File: config.mk
export PLATFORM = asap7
export DESIGN_NAME = exe_mem_pipe_reg
export DESIGN_NICKNAME = d
export VERILOG_FILES = /design/src/rtl/pipe_pkg.sv /design/src/rtl/pipe_slot.sv /design/src/rtl/exe_mem_pipe_reg.sv
export SDC_FILE = /design/constraint.sdc
export NUM_CORES = 1
export LEC_CHECK = 0
export BUFFER_PORTS_ARGS = -buffer_cell BUFx4_ASAP7_75t_R
export CAP_MARGIN = 20
export CORE_MARGIN = 1
export CORE_UTILIZATION = 45
export CORNER = TC
export DETAILED_ROUTE_END_ITERATION = 10
export PLACE_DENSITY = 0.68
export SKIP_CTS_REPAIR_TIMING = 1
export SYNTH_ARGS = -nofsm -noshare
export SYNTH_HDL_FRONTEND = slang
export SYNTH_SLANG_ARGS = --single-unit
File: constraint.sdc
# times in ps, capacitances in fF
create_clock -name clk -period 320 [get_ports clk]
set_input_delay 48 -clock clk [delete_from_list [all_inputs] [get_ports clk]]
set_output_delay 48 -clock clk [all_outputs]
set_load 0.5 [all_outputs]
File: src/rtl/pipe_pkg.sv
// Shared types and field layout for the elastic EX->MEM pipeline register.
package pipe_pkg;

  typedef enum logic [1:0] {
    EMPTY = 2'd0,
    ONE   = 2'd1,
    FULL  = 2'd2
  } pipe_state_t;

  // Default EX/MEM payload layout inside the DATA_W field.
  localparam int ALU_RES_MSB = 67;
  localparam int ALU_RES_LSB = 36;
  localparam int VAL_RM_MSB  = 35;
  localparam int VAL_RM_LSB  = 4;
  localparam int DEST_MSB    = 3;
  localparam int DEST_LSB    = 0;

  localparam int WB_EN_BIT    = 2;
  localparam int MEM_R_EN_BIT = 1;
  localparam int MEM_W_EN_BIT = 0;

endpackage

File: src/rtl/pipe_slot.sv
// One ctrl+data storage slot; ctrl can be killed independently of the payload.
module pipe_slot #(
  parameter int CTRL_W = 3,
  parameter int DATA_W = 68
) (
  input  logic              clk,
  input  logic              rst,
  input  logic              hold_i,
  input  logic              load_i,
  input  logic              clr_ctrl_i,
  input  logic [CTRL_W-1:0] ctrl_i,
  input  logic [DATA_W-1:0] data_i,
  output logic [CTRL_W-1:0] ctrl_o,
  output logic [DATA_W-1:0] data_o
);

  logic [CTRL_W-1:0] ctrl_q, ctrl_d;
  logic [DATA_W-1:0] data_q, data_d;

  always_comb begin
    // NOTE: every always_comb output gets a default first so no latch is inferred.
    ctrl_d = ctrl_q;
    data_d = data_q;
    if (!hold_i) begin
      if (load_i) begin
        ctrl_d = ctrl_i;
        data_d = data_i;
      end
      // Killing the control bits wins over a load; the payload is left alone.
      if (clr_ctrl_i) ctrl_d = '0;
    end
  end

  // NOTE: sequential state uses non-blocking assignments only, so all flops update together.
  always_ff @(posedge clk) begin
    if (rst) begin
      ctrl_q <= '0;
      data_q <= '0;
    end else begin
      ctrl_q <= ctrl_d;
      data_q <= data_d;
    end
  end

  assign ctrl_o = ctrl_q;
  assign data_o = data_q;

endmodule

File: src/rtl/exe_mem_pipe_reg.sv
// Elastic EX->MEM stage register: 2-entry skid buffer with freeze, flush and stall counting.
module exe_mem_pipe_reg
  import pipe_pkg::*;
#(
  parameter int CTRL_W = 3,
  parameter int DATA_W = 68,
  parameter int CNT_W  = 16
) (
  input  logic              clk,
  input  logic              rst,
  input  logic              in_valid,
  output logic              in_ready,
  input  logic [CTRL_W-1:0] in_ctrl,
  input  logic [DATA_W-1:0] in_data,
  output logic              out_valid,
  input  logic              out_ready,
  output logic [CTRL_W-1:0] out_ctrl,
  output logic [DATA_W-1:0] out_data,
  input  logic              freeze,
  input  logic              flush,
  output logic [1:0]        occupancy,
  output logic [CNT_W-1:0]  stall_cnt
);

  pipe_state_t       state_q, state_d;
  logic [CNT_W-1:0]  stall_cnt_q, stall_cnt_d;

  logic              in_fire, out_fire;
  logic              main_load, main_from_skid, main_clr;
  logic              skid_load, skid_clr, slot_hold;
  logic [CTRL_W-1:0] main_ctrl_in, skid_ctrl;
  logic [DATA_W-1:0] main_data_in, skid_data;

  // in_ready depends only on registered state and freeze, never on out_ready.
  assign in_ready  = (state_q != FULL) && !freeze;
  assign out_valid = (state_q != EMPTY) && !freeze;
  assign in_fire   = in_valid && in_ready;
  assign out_fire  = out_valid && out_ready;

  always_comb begin
    state_d        = state_q;
    main_load      = 1'b0;
    main_from_skid = 1'b0;
    main_clr       = 1'b0;
    skid_load      = 1'b0;
    skid_clr       = 1'b0;
    if (flush) begin
      state_d  = EMPTY;
      main_clr = 1'b1;
      skid_clr = 1'b1;
    end else if (!freeze) begin
      unique case (state_q)
        EMPTY: if (in_fire) begin
          state_d   = ONE;
          main_load = 1'b1;
        end
        ONE: begin
          if (in_fire && out_fire) begin
            main_load = 1'b1;
          end else if (in_fire) begin
            state_d   = FULL;
            skid_load = 1'b1;
          end else if (out_fire) begin
            state_d  = EMPTY;
            main_clr = 1'b1;
          end
        end
        FULL: if (out_fire) begin
          state_d        = ONE;
          main_load      = 1'b1;
          main_from_skid = 1'b1;
          skid_clr       = 1'b1;
        end
        default: state_d = EMPTY;
      endcase
    end
  end

  assign slot_hold    = freeze && !flush;
  assign main_ctrl_in = main_from_skid ? skid_ctrl : in_ctrl;
  assign main_data_in = main_from_skid ? skid_data : in_data;

  pipe_slot #(.CTRL_W(CTRL_W), .DATA_W(DATA_W)) u_main (
    .clk        (clk),
    .rst        (rst),
    .hold_i     (slot_hold),
    .load_i     (main_load),
    .clr_ctrl_i (main_clr),
    .ctrl_i     (main_ctrl_in),
    .data_i     (main_data_in),
    .ctrl_o     (out_ctrl),
    .data_o     (out_data)
  );

  pipe_slot #(.CTRL_W(CTRL_W), .DATA_W(DATA_W)) u_skid (
    .clk        (clk),
    .rst        (rst),
    .hold_i     (slot_hold),
    .load_i     (skid_load),
    .clr_ctrl_i (skid_clr),
    .ctrl_i     (in_ctrl),
    .data_i     (in_data),
    .ctrl_o     (skid_ctrl),
    .data_o     (skid_data)
  );

  // Stalls are counted while frozen too, but not on a flush edge.
  always_comb begin
    stall_cnt_d = stall_cnt_q;
    if (in_valid && !in_ready && !flush && (stall_cnt_q != {CNT_W{1'b1}}))
      stall_cnt_d = stall_cnt_q + CNT_W'(1);
  end

  always_ff @(posedge clk) begin
    if (rst) begin
      state_q     <= EMPTY;
      stall_cnt_q <= '0;
    end else begin
      state_q     <= state_d;
      stall_cnt_q <= stall_cnt_d;
    end
  end

  assign occupancy = 2'(state_q);
  assign stall_cnt = stall_cnt_q;

endmodule

==> metrics.md, run 1 <==
| Metric | Value |
|---|---|
| Post-synthesis instance area | `between 100 and 150 sq um` |
| Hold wc startpoint | `rst` |
| Setup violation total in the final timing report | `0` |
| DRT iter0 DRCs | `~140` |
| Wl on M2 | `950 um` |
| Least-Margin Pin Slew | `approximately 140 ps` |
| Post-synthesis sequential area ratio | `0.4149` |
| Minimum clock period | `a little over 300 ps` |
| Num rows | `58` |
| #FFs+latches synth | `160` |
| Routed WL | `about 2200 um` |
| Critical path class | `reg -> reg` |
| Final hold vios | `0` |
| Syn nets | `917` |
| Reg2reg start | `occupancy[1]$_SDFFE_PP0P_` |
| Critical path, cell by cell | `NAND2x1 > OR5x1 > BUFx24 > NAND2x1 > OA211x2` |
| Clk slew on worst S/H paths | `18 ps` |
| Worst setup EP type | `flip-flop` |
| First-pass GRT wire length | `approximately 3600 um` |
| ANT cells | `0` |
| Area Growth Syn to Fin | `25.05%` |
| H-tree levels | `4` |
| Max_cap viols | `0` |
| Root cell of the clock tree | `BUFx4` |
| Unrepaired setup endpoints after global routing | `false` |
| Skew-Pair Late Insertion Delay | `~85 ps` |
| Layout Nets | `roughly 1100` |
| Vias | `8058` |
| Largest net degree at the start of global routing | `approximately 90` |
| Pwr dens | `10110 nW/um^2` |
| Layout cell share with drive strength beyond 1 | `0.4321` |
| Status | `finished, final reports clean` |
| Dpl ws | `around 18 ps` |
| Fin crit share | `0.9547` |
| Cells after Synth | `840` |
| VDD IR-drop max | `about 4.4 mV` |
| CTS max path bufs | `2` |
| Final ANT Viol Nets | `0` |
| CTS tree | `built` |
| Vias per cell | `around 6.9` |
| Crit-path most repeated cell | `NAND2x1` |
| Worst hold path type | `in -> reg` |
| GR Util All Layers | `0.08583` |
| Synth Warn # | `1` |
| DR WL M3 | `1027 um` |
| Critical Path RT | `between 300 and 400 ps` |
| Setup total negative slack | `0 ps` |
| HPWL Detailed | `around 1500 um` |
| Number of I/O pins | `~170` |
| Die height | `about 18 um` |
| Average instance area after synthesis | `~0.13 sq um` |
| DR pass1 iterations | `4` |
| Die W | `~18 um` |
| Critical-path maximum fanout | `90` |
| Crit. Startpoint | `occupancy[1]$_SDFFE_PP0P_` |
| Delay of the slowest critical-path stage | `roughly 76 ps` |
| CP arrival | `approximately 370 ps` |
| Slew Limit Fails | `0` |
| WL/cell | `1.927 um` |
| Yosys cell types | `33` |
| Crit-path slowest cell | `DFFHQNx2` |
| Fmax | `3.273 GHz` |
| Leakage power | `approximately 0.14 uW` |
| Sinks on Clock Net | `160` |
| Final routed DRC violation total | `0` |
| IO Port Bufs | `roughly 170` |
| Number of global-route vias before repair | `7448` |
| CTS Buf Count | `17` |
| RD Place Congestion | `0.5207` |
| M4 Routed Length | `between 150 and 200 um` |
| Post-layout worst setup margin | `about 14 ps` |
| Starting Density | `0.4554` |
| Grt ovf | `0` |
| Core box area | `246.9 sq um` |
| Slew HR | `0.5738` |
| Clock skew | `between 6 and 7 ps` |
| Startpoint types | `flip-flop` |
| Die area | `317.1 sq um` |
==> cells in the mapped netlist, drive strengths merged <==
master  count  share of area
OR2        72          0.056
AOI211     69           0.11
OA21        6         0.0054
XNOR2       4         0.0057
INV        98          0.039
NAND3       1         0.0014
NOR2        8         0.0062
AO211       1         0.0021
AND2       10         0.0083
NAND2     144           0.11
OR4        10         0.0091
OR5         2         0.0021
AOI21       2         0.0021
BUF        73          0.055
AO22        1         0.0013
OAI21       7         0.0073
AO21       11         0.0086
AND5        1         0.0010
DFFHQN    160           0.41
OR3         5         0.0039
AO32        3         0.0031
OAI22       3         0.0039
OA211      74          0.077
AND3        6         0.0047
AND4       69          0.063
==> final timing paths <==
| kind | cells past startpoint | to | slack [ps] |
|---|---|---|---|
| setup / recovery | 5 | u_skid.data_o[1]$_SDFFE_PP0P_ | 14 |
| hold / removal | 2 | u_main.data_o[10]$_SDFFE_PP0P_ | 4 |
| setup reg to reg | 5 | u_skid.data_o[1]$_SDFFE_PP0P_ | 14 |
| hold reg to reg | 1 | u_main.data_o[37]$_SDFFE_PP0P_ | 58 |
==> cells by family after synthesis <==
logic type | Yosys count | share of synthesized area
compound gates | 177 | 0.2178
simple gates | 328 | 0.2679
buf+inv | 171 | 0.09362
xor+xnor | 4 | 0.005705
flops | 160 | 0.4149
==> critical path, delay by kind of cell (launching register included) <==
kind | cells | cell delay, ps
buffers and inverters | 1 | 39
DFF | 1 | 76
and+or+nand+nor | 3 | 103
AOI/OAI and AO/OA | 1 | 31
==> layer usage <==
| metal | up-vias | global-route usage | part of all wire |
|---|---|---|---|
| M1 | 3257 | - | - |
| M2 | 4295 | 0.2085 | 0.42 |
| M3 | 407 | 0.1558 | 0.46 |
| M4 | 99 | 0.03421 | 0.083 |
| M5 | 0 | 0.02463 | 0.033 |
| M6 | 0 | 0 | 0 |
| M7 | - | 0 | 0 |
==> sequential cells by signal, summed over array words and instances (netlist names) <==
name,cells
u_skid.ctrl_o,3
u_main.ctrl_o,3
u_skid.data_o,68
u_main.data_o,68
stall_cnt,16
occupancy,2
==> power breakdown <==
part | switching, uW | internal (uW) | leakage (uW)
Sequential | 11.6 | 617 | 0.0354
Clock | 252 | 385 | 0.00962
Combinational | 70.0 | 85.6 | 0.0916
==> metrics by stage <==
stage | power (uW) | instances | instance area (sq um) | utilization | hold slack (ps)
3_5_place_dp | 794.6 | 1074 | 129.8 | 0.5258 | 58.00
6_report | 1421 | 1162 | 140.6 | 0.5694 | 3.997
4_1_cts | 1419 | 1105 | 136.4 | 0.5526 | 0.1316
5_1_grt | 1456 | 1162 | 140.6 | 0.5694 | 0.05575
3_3_place_gp | 794.6 | 1074 | 129.8 | 0.5258 | 58.29
2_1_floorplan | 725.4 | 840 | 112.4 | - | 56.59
==> layout by cell type (no fill, tap or decap), drive strengths merged, types with 7 or more instances in the layout <==
| master | netlist | layout |
|---|---|---|
| OR4 | 10 | 10 |
| AND4 | 69 | 69 |
| DFFHQN | 160 | 160 |
| INV | 98 | 105 |
| BUF | 73 | 271 |
| OR2 | 72 | 72 |
| NOR2 | 8 | 8 |
| AND2 | 10 | 10 |
| OAI21 | 7 | 7 |
| AO21 | 11 | 11 |
| NAND2 | 144 | 144 |
| OA211 | 74 | 74 |
| AOI211 | 69 | 69 |
==> layout make-up <==
class | instances | area (sq um)
Tap cell | 116 | 3.383
Clock buffer | 23 | 5.526
Sequential cell | 160 | 46.67
Timing Repair Buffer | 248 | 24.35
Inverter | 98 | 4.345
Clock inverter | 8 | 1.079
Fill cell | 1279 | 106.3
Multi-Input combinational cell | 509 | 55.26
(Power assumes the default switching activity.)
==> run 2, diff against run 1 <==
--- a/config.mk
+++ b/config.mk
@@ -5,13 +5,14 @@
 export SDC_FILE = /design/constraint.sdc
 export NUM_CORES = 1
 export LEC_CHECK = 0
+export ABC_AREA = 1
 export BUFFER_PORTS_ARGS = -buffer_cell BUFx4_ASAP7_75t_R
 export CAP_MARGIN = 20
 export CORE_MARGIN = 1
 export CORE_UTILIZATION = 45
 export CORNER = TC
 export DETAILED_ROUTE_END_ITERATION = 10
-export PLACE_DENSITY = 0.68
+export PLACE_DENSITY_LB_ADDON = 0.12
 export SKIP_CTS_REPAIR_TIMING = 1
 export SYNTH_ARGS = -nofsm -noshare
 export SYNTH_HDL_FRONTEND = slang
==> metrics.md, run 2 <==
| Metric | Value |
|---|---|
| Least-Margin Pin Slew | `114.7 ps (-21.62 ps)` |
| Average instance area after synthesis | `0.1305 sq um (-2.5%)` |
| Leakage power | `0.1503 uW (+10%)` |
| Area Growth Syn to Fin | `23.89%` |
| Syn nets | `1013 (+10%)` |
| Buf/Inv on CP | `1 (unchanged)` |
| First-pass GRT wire length | `3583 um (-1.7%)` |
| Final ANT Viol Nets | `0 (unchanged)` |
| Critical Path RT | `391 ps (about the same)` |
| DR pass1 iterations | `3 (-1)` |
| Top post-synthesis cells by area | `DFFHQNx1 (38%), AOI21x1 (15%), OAI21x1 (7.4%)` |
| Number of I/O pins | `168 (unchanged)` |
| Cells after Synth | `936 (+11%)` |
| Status | `finished, final reports clean` |
| Die W | `18.47 um (+3.7%)` |
| CTS Buf Count | `17 (unchanged)` |
| Worst Hold Path EP | `occupancy[0]$_SDFFE_PP0P_` |
| CP arrival | `377 ps (+3 ps)` |
| DRT iter0 DRCs | `81 (-43%)` |
| Largest net degree at the start of global routing | `85 (-6.6%)` |
| Routed WL | `2229 um (-0.45%)` |
| Die area | `341.3 sq um (+7.6%)` |
| Root cell of the clock tree | `BUFx4` |
| Post-synthesis sequential area ratio | `0.3820 (-0.03289)` |
| Placed cells | `1181 (+10%)` |
| Minimum clock period | `306.6 ps (+1.133 ps)` |
| Top delay family on crit path | `simple AND/OR/NAND/NOR gates` |
| Synth Warn # | `1 (unchanged)` |
| Synth async-reset ratio | `0 (unchanged)` |
| Max_cap viols | `0 (unchanged)` |
| Number of global-route vias before repair | `7473 (+0.34%)` |
| Hold wc startpoint | `flush` |
| Slew HR | `0.6414 (+0.06756)` |
| Skew-Pair Late Insertion Delay | `85 ps (about the same)` |
| GR Util All Layers | `0.07979 (-0.006039)` |
| Final hold vios | `0 (unchanged)` |
| CTS max path bufs | `2 (unchanged)` |
| Worst hold path type | `in -> reg` |
| Post-Layout Cell Count | `1286 (+11%)` |
| Sinks on Clock Net | `160 (unchanged)` |
| Fmax | `3.261 GHz (-0.37%)` |
| Hold path depth | `4 (+2)` |
| HPWL Detailed | `1542 um (+3.9%)` |
| Post-synthesis instance area | `122.1 sq um (+8.6%)` |
| Layout cell share with drive strength beyond 1 | `0.3997 (-0.03247)` |
| Crit-path slowest cell | `DFFHQNx2` |
| Num rows | `60 (+3.4%)` |
| Top post-synthesis cells by count | `DFFHQNx1 (160), AOI21x1 (157), INVx1 (99)` |
| #FFs+latches synth | `160 (unchanged)` |
| VDD IR-drop max | `3.621 mV (-19%)` |
| Core box area | `265.9 sq um (+7.7%)` |
| Critical path, cell by cell | `NAND2x1 > AND3x4 > NOR2x1 > NAND2x2 > BUFx10 > OA21x2` |
| Fin crit share | `0.9583 (+0.003540)` |
| Clk slew on worst S/H paths | `16 ps (-2 ps)` |
| RD Place Congestion | `0.5215 (+0.15%)` |
| Grt ovf | `0 (unchanged)` |
| Most common cell in the netlist | `DFFHQNx1` |
| Most used DFF post-synth | `DFFHQNx1` |
| Worst setup EP type | `flip-flop` |
| Yosys top cell by area | `DFFHQNx1` |
| Vias | `8090 (+0.40%)` |
| Pwr dens | `9348 nW/um^2 (-7.5%)` |
| Setup violation total in the final timing report | `0 (unchanged)` |
| Yosys cell types | `33 (unchanged)` |
| Reg2reg start | `occupancy[1]$_SDFFE_PP0P_` |
| Final routed DRC violation total | `0 (unchanged)` |
| Critical-path maximum fanout | `56 (-38%)` |
| Fin util | `0.5689 (about the same)` |
| Top cell type's share of synthesized area | `0.3820 (-0.03289)` |
| Startpoint types | `flip-flop` |
| ANT cells | `0 (unchanged)` |
| Slew Limit Fails | `0 (unchanged)` |
| H-tree levels | `4 (unchanged)` |
| Unrepaired setup endpoints after global routing | `true` |
| IO Port Bufs | `167 (unchanged)` |
| CTS tree | `built` |
| Layout Nets | `1230 (+11%)` |
| R2R Setup Slk | `13 ps (about the same)` |
| Reg-to-Reg End | `u_skid.data_o[39]$_SDFFE_PP0P_` |
| FF-to-FF path depth | `6 (+1)` |
| Commonest non-fill, non-tap cells in the layout | `BUFx4 (167), DFFHQNx1 (158), AOI21x1 (157)` |
| Vias per cell | `6.291 (-9.3%)` |
| Die height | `18.47 um (+3.7%)` |
| WL/cell | `1.733 um (-10%)` |
| Hold_ws | `5.504 ps (+1.506 ps)` |
| Commonest non-fill, non-tap cell in the layout | `BUFx4` |
| Starting Density | `0.4592 (+0.003849)` |
| Delay of the slowest critical-path stage | `84 ps (+8 ps)` |
| Clock skew | `5.977 ps (-0.6405 ps)` |
| Critical path class | `reg -> reg` |
## run 2: area by class of cell
cell class | count | area [sq um]
inverters | 104 | 5.088
repair buffers | 262 | 25.46
clock inverters | 8 | 1.473
multi-input cells | 607 | 63.04
flip-flops and latches | 160 | 46.69
clock buffers | 24 | 5.701
repair inverters | 1 | 0.3499
well taps | 120 | 3.499
fillers | 1461 | 114.6
## run 2: worst max-delay path by stage
stage	start	slack, ps	depth (start not counted)	to
detailed placement	occupancy[1]$_SDFFE_PP0P_	8	8	u_main.data_o[45]$_SDFFE_PP0P_
global route	occupancy[0]$_SDFFE_PP0P_	-0.7	9	u_main.data_o[20]$_SDFFE_PP0P_
CTS	occupancy[1]$_SDFFE_PP0P_	5	8	u_skid.ctrl_o[0]$_SDFFE_PP0P_
finish	occupancy[1]$_SDFFE_PP0P_	13	6	u_skid.data_o[39]$_SDFFE_PP0P_
floorplan	stall_cnt[0]$_SDFFE_PP0P_	56	9	stall_cnt[5]$_SDFFE_PP0P_
global placement	occupancy[1]$_SDFFE_PP0P_	11	8	u_skid.ctrl_o[1]$_SDFFE_PP0P_
## run 2: routing by layer
layer / up-vias / track usage / wire length (um)
M1: 3420 / - / -
M2: 4274 / 0.1904 / 968
M7: - / 0 / 0
M5: 0 / 0.03287 / 101
M3: 288 / 0.1437 / 1013
M6: 0 / 0 / 0
M4: 108 / 0.02738 / 145
## run 2: where the power goes
part	internal [uW]	switching, uW
combinational	77.9	72.9
sequential	606	4.58
clock	396	257
## run 2: tightest hold or removal path, stage by stage
cell,delay [ps]
BUFx4,23
NOR2x1,16
OAI21x1,9
NOR2x1,9
## run 2: stage by stage
step | power, uW | setup slack [ps] | TNS [ps] | instance area [sq um]
6_report | 1414 | 13.36 | 0 | 151.3
5_1_grt | 1448 | -0.6538 | -1.023 | 151.3
4_1_cts | 1409 | 5.087 | 0 | 145.7
3_5_place_dp | 769.4 | 8.241 | 0 | 138.5
3_3_place_gp | 769.5 | 11.15 | 0 | 138.5
2_1_floorplan | 725.0 | 56.29 | 0 | 122.1
## run 2: cells by family after synthesis
kind of cell,count (synthesis),share of synthesized area
XOR/XNOR,4,0.005372
AO/OA/AOI/OAI,314,0.2917
AND/OR/NAND/NOR,289,0.2192
flip-flops,160,0.3820
buffers and inverters,169,0.1017
==> run 3, diff against run 2 <==
--- a/config.mk
+++ b/config.mk
@@ -12,8 +12,10 @@
 export CORE_UTILIZATION = 45
 export CORNER = TC
 export DETAILED_ROUTE_END_ITERATION = 10
+export MAX_ROUTING_LAYER = M5
 export PLACE_DENSITY_LB_ADDON = 0.12
 export SKIP_CTS_REPAIR_TIMING = 1
 export SYNTH_ARGS = -nofsm -noshare
 export SYNTH_HDL_FRONTEND = slang
 export SYNTH_SLANG_ARGS = --single-unit
+export TNS_END_PERCENT = 50
==> metrics.md, run 3 (synthesis results as in run 2) <==
| Metric | Value |
|---|---|
| Layout cell share with drive strength beyond 1 | `0.4009 (+0.001198)` |
| Commonest non-fill, non-tap cell in the layout | `BUFx4` |
| Fin crit share | `0.9521 (-0.006150)` |
| Slew HR | `0.6668 (+0.02535)` |
| Critical path class | `reg -> reg` |
| DR pass1 iterations | `3 (unchanged)` |
| Number of I/O pins | `168 (unchanged)` |
| Minimum clock period | `304.7 ps (-1.968 ps)` |
| Placed cells | `1187 (+0.51%)` |
| FF-to-FF path depth | `9 (+3)` |
| Critical path, cell by cell | `BUFx3 > NOR2x2 > NOR2x2 > AND3x1 > OAI21x1 > BUFx6f > CKINVDCx16 > OAI21x1 > AOI21x1` |
| Fin util | `0.5638 (-0.005098)` |
| Vias per cell | `6.298 (+0.11%)` |
| Critical Path RT | `389 ps (-2 ps)` |
| Clk slew on worst S/H paths | `16 ps (about the same)` |
| ANT cells | `0 (unchanged)` |
| Pwr dens | `8843 nW/um^2 (-5.4%)` |
| Core box area | `265.9 sq um (unchanged)` |
| Clock skew | `6.167 ps (+0.1903 ps)` |
| Worst hold path type | `in -> reg` |
| IO Port Bufs | `167 (unchanged)` |
| VDD IR-drop max | `3.794 mV (+4.8%)` |
| Setup total negative slack | `0 ps (unchanged)` |
| Largest net degree at the start of global routing | `72 (-15%)` |
| Die height | `18.47 um (unchanged)` |
| CTS tree | `built` |
| Starting Density | `0.4592 (unchanged)` |
| H-tree levels | `4 (unchanged)` |
| Vias | `8124 (+0.42%)` |
| Unrepaired setup endpoints after global routing | `false` |
| Crit-path slowest cell | `DFFHQNx1` |
| Routed WL | `2237 um (+0.36%)` |
| Num rows | `60 (unchanged)` |
| Least-Margin Pin Slew | `106.6 ps (-8.111 ps)` |
| Root cell of the clock tree | `BUFx4` |
| Skew-Pair Late Insertion Delay | `85 ps (about the same)` |
| Setup violation total in the final timing report | `0 (unchanged)` |
| Die W | `18.47 um (unchanged)` |
| Worst setup EP type | `flip-flop` |
| Grt ovf | `0 (unchanged)` |
| Die area | `341.3 sq um (unchanged)` |
| Delay of the slowest critical-path stage | `62 ps (-22 ps)` |
| Fmax | `3.282 GHz (+0.65%)` |
| Post-Layout Cell Count | `1290 (+0.31%)` |
| CP arrival | `373 ps (-4 ps)` |
| Final routed DRC violation total | `0 (unchanged)` |
| Hold path depth | `4 (unchanged)` |
| Critical-path maximum fanout | `71 (+27%)` |
| Commonest non-fill, non-tap cells in the layout | `BUFx4 (167), DFFHQNx1 (159), AOI21x1 (157)` |
| Startpoint types | `flip-flop` |
| Max_cap viols | `0 (unchanged)` |
| Number of global-route vias before repair | `7450 (-0.31%)` |
| CTS max path bufs | `2 (unchanged)` |
| Slew Limit Fails | `0 (unchanged)` |
| Sinks on Clock Net | `160 (unchanged)` |
| Status | `finished, final reports clean` |
| Final ANT Viol Nets | `0 (unchanged)` |
| RD Place Congestion | `0.5489 (+5.3%)` |
| Area Growth Syn to Fin | `22.78%` |
| Layout Nets | `1235 (+0.41%)` |
| HPWL Detailed | `1579 um (+2.4%)` |
| CTS Buf Count | `17 (unchanged)` |
| Leakage power | `0.1491 uW (-0.77%)` |
| DRT iter0 DRCs | `113 (+40%)` |
| Final hold vios | `0 (unchanged)` |
| WL/cell | `1.734 um (about the same)` |
| GR Util All Layers | `0.1044 (+0.02464)` |
| First-pass GRT wire length | `3617 um (+0.95%)` |
[run 3: cell types whose count changed in the layout (fill, tap and decap cells not counted), sizes merged]
cell,delta
CKINVDC,-3
INV,+2
BUF,+5
[run 3: report_power, final]
| part | total (uW) | switching, uW | internal (uW) |
|---|---|---|---|
| Combinational | 152 | 73.1 | 78.3 |
| Clock | 563 | 243 | 320 |
| Sequential | 611 | 4.22 | 607 |
| Total | 1330 | 321 | 1010 |
[run 3: worst paths after layout]
check	from	endpoint	slack, ps
worst max register to register	occupancy[1]$_SDFFE_PP0P_	u_main.data_o[32]$_SDFFE_PP0P_	15
worst min register to register	stall_cnt[2]$_SDFFE_PP0P_	stall_cnt[2]$_SDFFE_PP0P_	57
worst max-delay path	occupancy[1]$_SDFFE_PP0P_	u_main.data_o[32]$_SDFFE_PP0P_	15
worst min-delay path	flush	occupancy[0]$_SDFFE_PP0P_	7
[run 3: critical path: cells and delay by family (launching register included)]
family                 cells  cell delay, ps
AO/OA/AOI/OAI              3              56
buffers and inverters      3              86
flip-flops                 1              62
AND/OR/NAND/NOR            3              56
[run 3: area by class of cell]
cell class / count / area, sq um
inverter: 104 / 5.088
tap: 120 / 3.499
clock inverter: 8 / 1.006
sequential: 160 / 46.67
timing repair buffer: 268 / 25.92
fill: 1400 / 116.0
multi-input combinational: 607 / 63.04
clock buffer: 23 / 4.709
[run 3: stage by stage]
| step | instance area, sq um | hold slack, ps | power (uW) | worst slack [ps] |
|---|---|---|---|---|
| 3_3_place_gp | 139.0 | 57.92 | 769.9 | 14.15 |
| 2_1_floorplan | 122.1 | 55.60 | 725.0 | 56.29 |
| 5_1_grt | 149.9 | 3.646 | 1359 | 5.710 |
| 6_report | 149.9 | 7.312 | 1326 | 15.32 |
| 3_5_place_dp | 139.0 | 58.29 | 769.9 | 11.07 |
| 4_1_cts | 144.7 | -9.060 | 1322 | 12.21 |
[run 3: layer usage]
metal / part of all wire / routed length (um) / track usage / vias up
M7: 0 / 0 / - / -
M6: 0 / 0 / - / 0
M5: 0.042 / 94 / 0.02851 / 0
M4: 0.051 / 114 / 0.02304 / 100
M3: 0.47 / 1047 / 0.1487 / 278
M2: 0.44 / 979 / 0.1941 / 4316
M1: - / - / - / 3430
